File: config.mk
export PLATFORM = asap7
export DESIGN_NAME = qam16_rx_frame_ctrl_flat
export DESIGN_NICKNAME = d
export VERILOG_FILES = /design/src/rtl/qam16_rx_frame_ctrl_if.sv /design/src/rtl/qam16_rx_frame_ctrl.sv /design/src/flat_wrapper.sv
export SDC_FILE = /design/constraint.sdc
export NUM_CORES = 1
export LEC_CHECK = 0
export BUFFER_PORTS_ARGS = -buffer_cell BUFx4_ASAP7_75t_R
export CORE_UTILIZATION = 50
export CORNER = WC
export CTS_BUF_LIST = BUFx8_ASAP7_75t_R
export DETAILED_ROUTE_END_ITERATION = 12
export PLACE_DENSITY = 0.73
export SLEW_MARGIN = 10
export SYNTH_ARGS = -nofsm -noshare
export SYNTH_HDL_FRONTEND = slang
export SYNTH_SLANG_ARGS = --single-unit
File: constraint.sdc
# times in ps, capacitances in fF
create_clock -name clk -period 420 [get_ports clk]
set_clock_uncertainty 15 [all_clocks]
set_input_delay 21 -clock clk [delete_from_list [all_inputs] [get_ports clk]]
set_output_delay 21 -clock clk [all_outputs]
set_load 2 [all_outputs]
File: src/rtl/qam16_rx_frame_ctrl_if.sv
// Output stream of the QAM16 frame controller: payload nibble with valid/ready.
// The controller drives the master side and the downstream consumer is the slave.
interface qam16_rx_frame_ctrl_if #(
   parameter int DATA_W = 4
);
   logic [DATA_W-1:0] out_data;
   logic              out_valid;
   logic              out_ready;

   modport master (output out_data, output out_valid, input out_ready);
   modport slave  (input out_data, input out_valid, output out_ready);
endinterface

File: src/rtl/qam16_rx_frame_ctrl.sv
// QAM16 receive frame controller: strobe-picked symbols, sync hunt, length capture,
// payload forwarded through a 2-entry FIFO. Define QAM_RX_TIMEOUT_EN for the watchdog.
module qam16_rx_frame_ctrl #(
   parameter int                  DATA_W       = 4,
   parameter int                  SPS          = 16,
   parameter int                  SAMPLE_PHASE = 8,
   parameter logic [4*DATA_W-1:0] SYNC_WORD    = 16'hA5C3
`ifdef QAM_RX_TIMEOUT_EN
   ,
   parameter int                  TIMEOUT_CYC  = 64
`endif
) (
   input  logic                    clk,
   input  logic                    reset,
   input  logic                    i_enable,
   input  logic                    i_sample_valid,
   input  logic [$clog2(SPS)-1:0]  i_phase,
   input  logic [DATA_W-1:0]       i_sym_in,
   qam16_rx_frame_ctrl_if.master   m_out,
   output logic                    o_busy,
   output logic                    o_frame_done,
   output logic                    o_overflow,
   output logic [2:0]              o_state_v
`ifdef QAM_RX_TIMEOUT_EN
   ,
   output logic                    o_timeout
`endif
);
   localparam int PH_W = $clog2(SPS);

   typedef enum logic [2:0] {
      S_IDLE    = 3'd0,
      S_HUNT    = 3'd1,
      S_LEN     = 3'd2,
      S_PAYLOAD = 3'd3,
      S_DRAIN   = 3'd4,
      S_DONE    = 3'd5
   } state_t;

   state_t              r_state;
   state_t              w_next;
   logic [4*DATA_W-1:0] r_sh;
   logic [4*DATA_W-1:0] w_sh_next;
   logic [DATA_W-1:0]   r_len;
   logic [DATA_W-1:0]   r_pcnt;
   logic [DATA_W-1:0]   r_mem [2];
   logic                r_wr;
   logic                r_rd;
   logic [1:0]          r_cnt;
   logic                r_overflow;

   logic w_stb;
   logic w_pop;
   logic w_push_req;
   logic w_push;
   logic w_drop;
   logic w_flush;
   logic w_to;
   logic w_lp;

   assign w_stb      = i_sample_valid && (i_phase == PH_W'(SAMPLE_PHASE)) && i_enable;
   assign w_sh_next  = {r_sh[3*DATA_W-1:0], i_sym_in};
   assign w_lp       = (r_state == S_LEN) || (r_state == S_PAYLOAD);
   assign w_pop      = (r_cnt != 2'd0) && m_out.out_ready;
   assign w_push_req = w_stb && (r_state == S_PAYLOAD);
   // A full FIFO still accepts a push when the head leaves in the same cycle.
   assign w_push     = w_push_req && ((r_cnt != 2'd2) || w_pop);
   assign w_drop     = w_push_req && (r_cnt == 2'd2) && !w_pop;
   assign w_flush    = !i_enable || w_to;

`ifdef QAM_RX_TIMEOUT_EN
   localparam int WD_W = $clog2(TIMEOUT_CYC + 1);

   logic [WD_W-1:0] r_wdog;
   logic            r_timeout;

   assign w_to = i_enable && w_lp && !w_stb && (r_wdog == WD_W'(TIMEOUT_CYC - 1));

   always_ff @(posedge clk or negedge reset) begin
      if (!reset) begin
         r_wdog    <= '0;
         r_timeout <= 1'b0;
      end else begin
         r_timeout <= w_to;
         if (!w_lp || w_stb) r_wdog <= '0;
         else                r_wdog <= r_wdog + 1'b1;
      end
   end

   assign o_timeout = r_timeout;
`else
   assign w_to = 1'b0;
`endif

   always_comb begin
      w_next = r_state;
      case (r_state)
         S_IDLE:    if (i_enable) w_next = S_HUNT;
         S_HUNT:    if (w_stb && (w_sh_next == SYNC_WORD)) w_next = S_LEN;
         S_LEN:     if (w_stb) w_next = (i_sym_in == '0) ? S_DONE : S_PAYLOAD;
         S_PAYLOAD: if (w_stb && ((r_pcnt + 1'b1) == r_len)) w_next = S_DRAIN;
         S_DRAIN:   if (r_cnt == 2'd0) w_next = S_DONE;
         S_DONE:    w_next = S_HUNT;
         default:   w_next = S_IDLE;
      endcase
      if (w_to)      w_next = S_HUNT;
      if (!i_enable) w_next = S_IDLE;
   end

   always_ff @(posedge clk or negedge reset) begin
      if (!reset) r_state <= S_IDLE;
      else        r_state <= w_next;
   end

   // Shift register is held clear outside HUNT so every entry to HUNT starts fresh.
   always_ff @(posedge clk or negedge reset) begin
      if (!reset) begin
         r_sh   <= '0;
         r_len  <= '0;
         r_pcnt <= '0;
      end else begin
         if (r_state != S_HUNT) r_sh <= '0;
         else if (w_stb)        r_sh <= w_sh_next;
         if ((r_state == S_LEN) && w_stb) r_len <= i_sym_in;
         if (r_state != S_PAYLOAD) r_pcnt <= '0;
         else if (w_stb)           r_pcnt <= r_pcnt + 1'b1;
      end
   end

   always_ff @(posedge clk or negedge reset) begin
      if (!reset) begin
         r_mem[0]   <= '0;
         r_mem[1]   <= '0;
         r_wr       <= 1'b0;
         r_rd       <= 1'b0;
         r_cnt      <= 2'd0;
         r_overflow <= 1'b0;
      end else begin
         r_overflow <= w_drop;
         if (w_flush) begin
            r_wr  <= 1'b0;
            r_rd  <= 1'b0;
            r_cnt <= 2'd0;
         end else begin
            if (w_push) begin
               r_mem[r_wr] <= i_sym_in;
               r_wr        <= ~r_wr;
            end
            if (w_pop) r_rd <= ~r_rd;
            r_cnt <= r_cnt + 2'(w_push) - 2'(w_pop);
         end
      end
   end

   assign m_out.out_data  = r_mem[r_rd];
   assign m_out.out_valid = (r_cnt != 2'd0);
   assign o_busy          = (r_state == S_LEN) || (r_state == S_PAYLOAD) || (r_state == S_DRAIN);
   assign o_frame_done    = (r_state == S_DONE);
   assign o_overflow      = r_overflow;
   assign o_state_v       = r_state;
endmodule

File: src/flat_wrapper.sv
// flat-port wrapper written by rule: the top's interface ports become plain ports
module qam16_rx_frame_ctrl_flat 
#(
   parameter int                  DATA_W       = 4,
   parameter int                  SPS          = 16,
   parameter int                  SAMPLE_PHASE = 8,
   parameter logic [4*DATA_W-1:0] SYNC_WORD    = 16'hA5C3

)
  (clk, reset, i_enable, i_sample_valid, i_phase, i_sym_in, o_busy, o_frame_done, o_overflow, o_state_v, m_out_out_data, m_out_out_valid, m_out_out_ready);
  qam16_rx_frame_ctrl_if #(.DATA_W(DATA_W)) m_out_i ();
  input  logic clk;
  input  logic reset;
  input  logic i_enable;
  input  logic i_sample_valid;
  input  logic [$clog2(SPS)-1:0] i_phase;
  input  logic [DATA_W-1:0] i_sym_in;
  output logic o_busy;
  output logic o_frame_done;
  output logic o_overflow;
  output logic [2:0] o_state_v;
  output wire logic [$bits(m_out_i.out_data)-1:0] m_out_out_data;
  output wire logic [$bits(m_out_i.out_valid)-1:0] m_out_out_valid;
  input wire logic [$bits(m_out_i.out_ready)-1:0] m_out_out_ready;
  assign m_out_out_data = m_out_i.out_data;
  assign m_out_out_valid = m_out_i.out_valid;
  assign m_out_i.out_ready = m_out_out_ready;
  qam16_rx_frame_ctrl #(.DATA_W(DATA_W), .SPS(SPS), .SAMPLE_PHASE(SAMPLE_PHASE), .SYNC_WORD(SYNC_WORD)) u_core (.clk(clk), .reset(reset), .i_enable(i_enable), .i_sample_valid(i_sample_valid), .i_phase(i_phase), .i_sym_in(i_sym_in), .m_out(m_out_i), .o_busy(o_busy), .o_frame_done(o_frame_done), .o_overflow(o_overflow), .o_state_v(o_state_v));
endmodule
==> flow_summary.json, run 1 <==
{
  "nFillCells": 321,
  "core_um2": 58.4,
  "fp-row-count": 28,
  "place_congestion": 0.579,
  "drcViolationCount": 0,
  "synth-compound-area-share_pct": 19.4,
  "die_x_um": 9.79,
  "wire_per_inst_um": 1.61,
  "portBuffers": 23,
  "min_from": "m_out_out_ready",
  "io_pins": 24,
  "clk_latency_ps": 67,
  "cpMaxStageDelayCell": "DFFASRHQNx1",
  "synthAdderAreaFrac_pct": 0,
  "cts_tree": "done",
  "power_leakage_uw": 0.459,
  "rsz0062_at_grt": "yes",
  "tns_ps": -51.2,
  "worstReg2RegEnd": "u_core.o_state_v[0]",
  "dominantRegCellSynth": "DFFASRHQNx1",
  "max_stage_delay_ps": 104,
  "r2r_setup_slack_ps": -31,
  "whs_path_depth": 4,
  "r2r-start": "u_core.r_pcnt[2]",
  "fin_crit_ps": 451,
  "max_freq_ghz": 2.22,
  "crit_arrival_ps": 496,
  "cp_num_buf_inv": 0,
  "path_delay_family": "compound AO/OA/AOI/OAI gates",
  "worst_slack_ps": -31.4,
  "final_nets": 309,
  "grt_max_degree": 37,
  "synth_area_per_cell_um2": 0.139,
  "violations": "setup timing",
  "dp_slack_ps": -34.5,
  "cap_violations": 0,
  "status": "finished, violations left",
  "ys_ff_latch": 36,
  "die_area_um2": 95.9,
  "initial_utilization_pct": 52.0,
  "post-route-period-util_pct": 107,
  "synth_cells": 219,
  "via_count": 2248,
  "crit_fanout": 4,
  "path_clk_slew_ps": 22,
  "design_area_um2": 38.1,
  "ys_async_sr_fraction_pct": 100,
  "synth_xor_area_share_pct": 3.22,
  "grt_pass1_vias": 2028,
  "area_growth_pct": 25.5,
  "synth-simple-area-share_pct": 22.3,
  "drt-total-wl_um": 568,
  "clockBufferDepth": 2,
  "grt_first_pass_wirelength_um": 953,
  "detail_route.iter0.violations": 38,
  "place_hpwl_um": 421,
  "synth_comb_area_leader": "simple AND/OR/NAND/NOR gates",
  "gr-total-overflow": 0,
  "holdPathEnd": "u_core.r_cnt[1]",
  "ant_nets": 0,
  "post_dp_cell_area_um2": 36.1,
  "relSlewSlack_pct": 26.0,
  "cp.required_ps": 465,
  "synth_cell_type_count": 34,
  "cts_root_buffer": "BUFx8",
  "cpMostUsedCell": "OA221x2",
  "endpoint_kind": "flop",
  "h-tree-depth": 2,
  "ff2ff_path_depth": 7,
  "path_class": "flop to flop",
  "yosysWarnings": 1,
  "syn-cell-area_um2": 30.4,
  "die_h_um": 9.79,
  "clock-sinks": 36,
  "track_usage_pct": 7.72,
  "antenna_cells": 0,
  "cts_buffers": 5,
  "powerDensity_mw_per_mm2": 5670,
  "ys_seq_area_share_pct": 45.0,
  "tightest_slew_ps": 237,
  "drt_first_pass_iters": 3,
  "drive_above_1_share_pct": 40.4,
  "cp-start-kind": "flop",
  "vdd_ir_drop_max_mv": 2.02,
  "hp-class": "input port to flop",
  "hold_viol": 0,
  "viasPerCell": 6.37,
  "maxSlewViolCount": 0,
  "setup_viol": 2,
  "cp_cell_sequence": "XNOR2x1 -> AND5x1 -> AO21x1 -> OA21x2 -> OA221x2 -> OA211x2 -> OA221x2"
}
[synthesized netlist by cell type (2+ instances only)]
cell type	instances	area (µm²)
OA221x2	2	0.467
AND4x1	3	0.306
BUFx2	19	1.39
AND5x1	3	0.350
XNOR2x2	3	0.481
XOR2x2	2	0.321
AOI21x1	2	0.233
INVx1	24	1.05
OR4x1	3	0.306
AND3x1	13	1.14
OA211x2	15	1.75
DFFASRHQNx1	36	13.6
AO21x1	14	1.22
NOR2x1	6	0.525
NAND2x1	27	2.36
AND2x2	4	0.350
OR2x4	2	0.233
AND4x2	2	0.233
OAI21x1	2	0.233
OR2x2	2	0.175
OA21x2	18	1.84
OR3x1	5	0.437
[layout make-up]
class / instances / area (µm²) / share of cell area, %
clock buffer: 6 / 1.05 / 2.76
clock inverter: 2 / 0.131 / 0.344
inverter: 27 / 1.30 / 3.41
multi-input combinational: 133 / 13.9 / 36.5
sequential: 36 / 13.6 / 35.8
tap: 56 / 1.63 / 4.29
tie: 36 / 1.57 / 4.13
timing repair buffer: 57 / 4.86 / 12.7
[what timing repair did]
item | CTS | global route
resized for setup | 0 | 3
setup endpoints to repair | 2 | 3
hold endpoints to repair | 50 | 0
gates cloned | 0 | 0
pin swaps | 6 | 0
setup buffers | 1 | 0
hold buffers | 8 | 0
[state kept, by name, indices dropped and copies added (netlist names)]
name / flops
u_core.o_overflow: 1
u_core.o_state_v: 3
u_core.r_sh: 12
u_core.r_rd: 1
u_core.r_wr: 1
u_core.r_pcnt: 4
u_core.r_len: 4
u_core.r_mem: 8
u_core.r_cnt: 2
[worst register-to-register path, stage by stage, from the launching register on]
cell	delay [ps]
DFFASRHQNx1	104
XNOR2x1	48
AND5x1	38
AO21x1	33
OA21x2	37
OA221x2	62
OA211x2	53
OA221x2	55
[layer usage]
metal	routed length, µm	up-vias	global-route usage [%]	share of wire [%]
M1	-	841	-	-
M2	208	1244	18.2	37
M3	278	147	14.8	49
M4	68	16	2.72	12
M5	12	0	2.14	2.1
M6	0	0	0	0
M7	0	-	0	0
[report_power, final]
part	total (µW)	switching, µW	leakage [µW]	internal [µW]
clock	66.5	27.4	0.0216	39.1
sequential	69.9	6.11	0.0793	63.7
combinational	79.6	40.9	0.358	38.3
total	216	74.4	0.459	141
[stage by stage]
step                instances  total power (µW)  util (%)  hold WS (ps)
finish                    353               216      65.3          9.02
global route              353               223      65.3          7.81
CTS                       353               216      64.9          8.02
detailed placement        336               149      61.8          40.0
global placement          336               148      61.8          40.0
floorplan                 254               126         -         -22.2
[placed cells by master, fill, tap and decap left out, drive strengths merged, types with 3 or more instances in the layout]
| cell type | count |
|---|---|
| OA211 | 15 |
| XNOR2 | 4 |
| TIEHI | 36 |
| AND2 | 4 |
| BUF | 63 |
| AND4 | 5 |
| OA21 | 18 |
| OR3 | 6 |
| OR4 | 3 |
| NOR2 | 6 |
| INV | 29 |
| DFFASRHQN | 36 |
| OR2 | 4 |
| AO21 | 14 |
| AND3 | 14 |
| NAND2 | 28 |
| AND5 | 3 |
[kinds of logic (layout without fill, tap and decap cells)]
| kind of cell | Yosys count | in the layout |
|---|---|---|
| AO/OA/AOI/OAI | 54 | 54 |
| other | 1 | 36 |
| XOR/XNOR | 6 | 6 |
| flip-flops | 36 | 36 |
| AND/OR/NAND/NOR | 73 | 73 |
| buffers and inverters | 49 | 92 |
[worst max-delay path by stage]
| stage | start | endpoint | slack (ps) | depth (start not counted) |
|---|---|---|---|---|
| CTS | u_core.r_pcnt[2] | u_core.o_state_v[0] | -29 | 7 |
| floorplan | u_core.o_state_v[1] | u_core.r_mem[0] | -35 | 8 |
| detailed placement | u_core.r_pcnt[2] | u_core.o_state_v[0] | -34 | 7 |
| global route | u_core.r_pcnt[2] | u_core.o_state_v[0] | -35 | 7 |
| global placement | u_core.r_pcnt[2] | u_core.o_state_v[0] | -28 | 7 |
| finish | u_core.r_pcnt[2] | u_core.o_state_v[0] | -31 | 7 |
No activity file was read; power rests on OpenSTA's default activity.
==> run 2, diff against run 1 <==
--- a/config.mk
+++ b/config.mk
@@ -11,6 +11,7 @@
 export CTS_BUF_LIST = BUFx8_ASAP7_75t_R
 export DETAILED_ROUTE_END_ITERATION = 12
 export PLACE_DENSITY = 0.73
+export REMOVE_ABC_BUFFERS = 1
 export SLEW_MARGIN = 10
 export SYNTH_ARGS = -nofsm -noshare
 export SYNTH_HDL_FRONTEND = slang
==> constraint.sdc (replaced) <==
# times in ps, capacitances in fF
create_clock -name clk -period 420 [get_ports clk]
set_clock_uncertainty 15 [all_clocks]
set_input_delay 84 -clock clk [delete_from_list [all_inputs] [get_ports clk]]
set_output_delay 84 -clock clk [all_outputs]
set_load 2 [all_outputs]
==> flow_summary.json, run 2 (synthesis gave the netlist of run 1 again) <==
{
  "ff2ff_path_depth": 7,
  "path_class": "flop to flop",
  "hold_viol": 0,
  "final_nets": 319,
  "drt_first_pass_iters": 2,
  "detail_route.iter0.violations": 46,
  "fin_util_pct": 67.1,
  "mostFrequentLayoutCells": "DFFASRHQNx1 (36), TIEHIx1 (36), BUFx2 (35)",
  "io_pins": 24,
  "die_h_um": 9.79,
  "portBuffers": 23,
  "fp-row-count": 28,
  "grt_max_degree": 37,
  "cap_violations": 0,
  "viasPerCell": 6.09,
  "violations": "setup timing",
  "status": "finished, violations left",
  "wire_per_inst_um": 1.49,
  "drcViolationCount": 0,
  "nFillCells": 345,
  "reg.largest.list": "u_core.r_sh (12), u_core.r_mem (8)",
  "grt_first_pass_wirelength_um": 920,
  "largest_reg_flops": 12,
  "area_growth_pct": 29.0,
  "tightest_slew_ps": 132,
  "power_leakage_uw": 0.494,
  "initial_utilization_pct": 52.0,
  "drive_above_1_share_pct": 44.0,
  "regMostFlops": "u_core.r_sh",
  "ant_nets": 0,
  "drt-total-wl_um": 540,
  "clock-sinks": 36,
  "antenna_cells": 0,
  "rsz0062_at_grt": "yes",
  "h-tree-depth": 2,
  "clockBufferDepth": 2,
  "gr-total-overflow": 0,
  "relSlewSlack_pct": 58.8,
  "cp-start-kind": "flop",
  "die_area_um2": 95.9,
  "cp.required_ps": 464,
  "path_clk_slew_ps": 23,
  "clk_latency_ps": 68,
  "vdd_ir_drop_max_mv": 2.46,
  "via_count": 2212,
  "ctsHoldBuffers": 0,
  "post-route-period-util_pct": 108,
  "endpoint_kind": "flop",
  "maxSlewViolCount": 0,
  "place_congestion": 0.540,
  "crit_arrival_ps": 500,
  "fin_crit_ps": 456,
  "crit_fanout": 4,
  "die_x_um": 9.79,
  "setup_viol": 4,
  "worst_slack_ps": -35.5,
  "core_um2": 58.4,
  "place_hpwl_um": 403,
  "max_freq_ghz": 2.20,
  "grt_pass1_vias": 2110,
  "track_usage_pct": 7.30,
  "powerDensity_mw_per_mm2": 5630,
  "cts_buffers": 5,
  "dp_slack_ps": -40.1,
  "hp-class": "input port to async pin",
  "cts_root_buffer": "BUFx8",
  "cts_tree": "done"
}
run 2: layout make-up:
type	instances	area [µm²]	area share [%]
flip-flops and latches	36	13.6	34.9
repair buffers	67	5.89	15.0
clock inverters	3	0.219	0.559
tie cells	36	1.57	4.02
multi-input cells	133	14.0	35.7
well taps	56	1.63	4.17
clock buffers	5	0.875	2.23
inverters	27	1.33	3.39
run 2: worst paths after layout:
| path | end | slack [ps] | from |
|---|---|---|---|
| hold / removal | u_core.r_cnt[0] | 23 | reset |
| setup / recovery | u_core.o_state_v[0] | -36 | u_core.r_len[2] |
| setup reg to reg | u_core.o_state_v[0] | -36 | u_core.r_len[2] |
| min in group clk | u_core.r_cnt[1] | 49 | m_out_out_ready |
| max in group asynchronous | u_core.r_sh[3] | 329 | reset |
| hold reg to reg | u_core.r_mem[0] | 89 | u_core.r_mem[0] |
run 2: timing repair:
| item | 4_1_cts | 5_1_grt |
|---|---|---|
| pin swaps | 7 | 3 |
| endpoints found under the setup margin | 7 | 5 |
| setup buffers | 6 | 1 |
| endpoints found under the hold margin | 0 | 0 |
| gates resized for setup | 9 | 10 |
run 2: critical path, stage by stage (launching register included):
cell and delay, ps:
DFFASRHQNx1 107, XNOR2x1 48, AND5x1 38, AO21x1 33, OA21x2 38, OA221x2 61
OA211x2 52, OA221x2 55
run 2: power by group:
| group | internal (µW) | switching [µW] |
|---|---|---|
| Sequential | 63.7 | 5.24 |
| Clock | 33.8 | 29.1 |
| Combinational | 45.5 | 42.6 |
run 2: metrics by stage:
| step | power [µW] | setup TNS [ps] | hold WS (ps) | area (µm²) | cells |
|---|---|---|---|---|---|
| floorplan | 120 | -518 | 40.8 | 30.2 | 232 |
| global placement | 148 | -387 | 89.1 | 36.8 | 348 |
| detailed placement | 148 | -419 | 88.9 | 36.8 | 348 |
| CTS | 217 | -71.4 | 27.0 | 38.7 | 362 |
| global route | 227 | -121 | 27.4 | 39.1 | 363 |
| finish | 220 | -70.4 | 22.6 | 39.1 | 363 |
run 2: metal layers:
layer  wire length, µm  up-vias  part of all wire, %  GRT usage (%)
M3                 272      111                   50           15.3
M1                   -      861                    -              -
M6                   0        0                    0              0
M7                   0        -                    0              0
M5                  11        0                  2.0           1.83
M4                  50       16                  9.3           2.26
M2                 205     1224                   38           16.1
==> run 3, diff against run 2 <==
--- a/config.mk
+++ b/config.mk
@@ -8,7 +8,6 @@
 export BUFFER_PORTS_ARGS = -buffer_cell BUFx4_ASAP7_75t_R
 export CORE_UTILIZATION = 50
 export CORNER = WC
-export CTS_BUF_LIST = BUFx8_ASAP7_75t_R
 export DETAILED_ROUTE_END_ITERATION = 12
 export PLACE_DENSITY = 0.73
 export REMOVE_ABC_BUFFERS = 1
==> flow_summary.json, run 3 (synthesis gave the netlist of run 1 again) <==
{
  "clock-sinks": 36,
  "antenna_cells": 0,
  "cts_root_buffer": "BUFx2",
  "place_hpwl_um": 403,
  "ff2ff_path_depth": 7,
  "setup_viol": 4,
  "crit_fanout": 4,
  "wire_per_inst_um": 1.52,
  "grt_pass1_vias": 2133,
  "drive_above_1_share_pct": 46.8,
  "mostFrequentLayoutCells": "BUFx2 (47), DFFASRHQNx1 (36), TIEHIx1 (36)",
  "core_um2": 58.4,
  "initial_utilization_pct": 52.0,
  "switching_share_pct": 35.8,
  "power_frac_comb_pct": 43.0,
  "tightest_slew_ps": 131,
  "tns_ps": -122,
  "pwr-share-seq_pct": 31.7,
  "drcViolationCount": 0,
  "vdd_ir_drop_max_mv": 1.80,
  "fin_util_pct": 69.2,
  "hp-class": "input port to async pin",
  "worst_slack_ps": -44.3,
  "clockBufferDepth": 2,
  "die_x_um": 9.79,
  "grt_max_degree": 37,
  "clkPwrFrac_pct": 25.3,
  "cts_tree": "done",
  "power_leakage_uw": 0.533,
  "status": "finished, violations left",
  "ant_nets": 0,
  "fp-row-count": 28,
  "drt_first_pass_iters": 3,
  "viasPerCell": 6.02,
  "regMostFlops": "u_core.r_sh",
  "die_area_um2": 95.9,
  "endpoint_kind": "flop",
  "final_nets": 328,
  "drt-total-wl_um": 565,
  "portBuffers": 23,
  "h-tree-depth": 2,
  "io_pins": 24,
  "die_h_um": 9.79,
  "cp-start-kind": "flop",
  "violations": "setup timing",
  "path_class": "flop to flop",
  "totalPowerFinal_uw": 216,
  "cts_buffers": 5,
  "r2r-start": "u_core.r_len[2]",
  "crit_arrival_ps": 526,
  "maxSlewViolCount": 0,
  "r2r_setup_slack_ps": -44,
  "track_usage_pct": 7.48,
  "via_count": 2240,
  "worstReg2RegEnd": "u_core.o_state_v[0]",
  "relSlewSlack_pct": 59.1,
  "post-route-period-util_pct": 111,
  "largest_reg_flops": 12,
  "clk_latency_ps": 81,
  "powerDensity_mw_per_mm2": 5360,
  "cp.required_ps": 482,
  "rsz0062_at_grt": "yes",
  "layout_commonest_cell": "BUFx2",
  "detail_route.iter0.violations": 47,
  "post-place-cells": 348,
  "area_growth_pct": 33.1,
  "hold_viol": 0,
  "intPower_uw": 138,
  "fin_cells": 372,
  "reg.largest.list": "u_core.r_sh (12), u_core.r_mem (8)",
  "path_clk_slew_ps": 57,
  "fin_crit_ps": 464,
  "cap_violations": 0,
  "gr-total-overflow": 0,
  "critPathLaunch": "u_core.r_len[2]",
  "place_congestion": 0.540,
  "p_sw_uw": 77.5,
  "grt_first_pass_wirelength_um": 931,
  "max_freq_ghz": 2.15
}
run 3: area by class of cell:
| class | instances | area [µm²] |
|---|---|---|
| multi-input cells | 133 | 14.4 |
| clock buffers | 7 | 0.773 |
| flip-flops and latches | 36 | 13.6 |
| clock inverters | 1 | 0.102 |
| tie cells | 36 | 1.57 |
| well taps | 56 | 1.63 |
| fillers | 341 | 18.0 |
| repair buffers | 76 | 6.97 |
| inverters | 27 | 1.33 |
run 3: worst max path at each step:
stage | slack [ps] | endpoint
detailed placement | -40 | u_core.o_state_v[0]
global route | -55 | u_core.o_state_v[0]
floorplan | -50 | u_core.r_mem[0]
CTS | -43 | u_core.o_state_v[0]
finish | -44 | u_core.o_state_v[0]
global placement | -40 | u_core.o_state_v[0]
run 3: critical path, cell delays in order, from the launching register on:
cell and delay, ps:
DFFASRHQNx1 119, XNOR2x1 48, AND5x1 38, AO21x1 33
OA21x2 38, OA221x2 62, OA211x2 52, OA221x2 55
run 3: per-stage QoR:
stage	area, µm²	setup slack (ps)	hold slack [ps]
2_1_floorplan	30.2	-50.2	40.8
3_3_place_gp	36.8	-39.6	89.1
3_5_place_dp	36.8	-40.1	88.9
4_1_cts	38.5	-43.5	2.40
5_1_grt	40.4	-55.4	21.5
6_report	40.4	-44.3	22.7
run 3: power by group through the flow:
stage / sequential, µW / clock [µW] / combinational, µW
3_5_place_dp: 71.0 / 0 / 77.0
3_3_place_gp: 70.9 / 0 / 76.9
2_1_floorplan: 73.6 / 0 / 46.9
4_1_cts: 69.3 / 55.1 / 81.8
6_report: 68.7 / 54.7 / 93.1
5_1_grt: 69.1 / 57.6 / 97.4
run 3: repair_timing:
item,4_1_cts,5_1_grt
hold buffers,0,1
endpoints found under the setup margin,9,18
cloned,0,1
endpoints found under the hold margin,0,9
setup buffers,7,7
pin swaps,7,8
gates resized for setup,10,31
run 3: metal layers:
metal  vias up  wire length, µm  track usage (%)
M2        1228              205             16.3
M3         117              287             15.4
M6           0                0                0
M1         879                -                -
M4          16               58             2.43
M7           -                0                0
M5           0               12             2.36
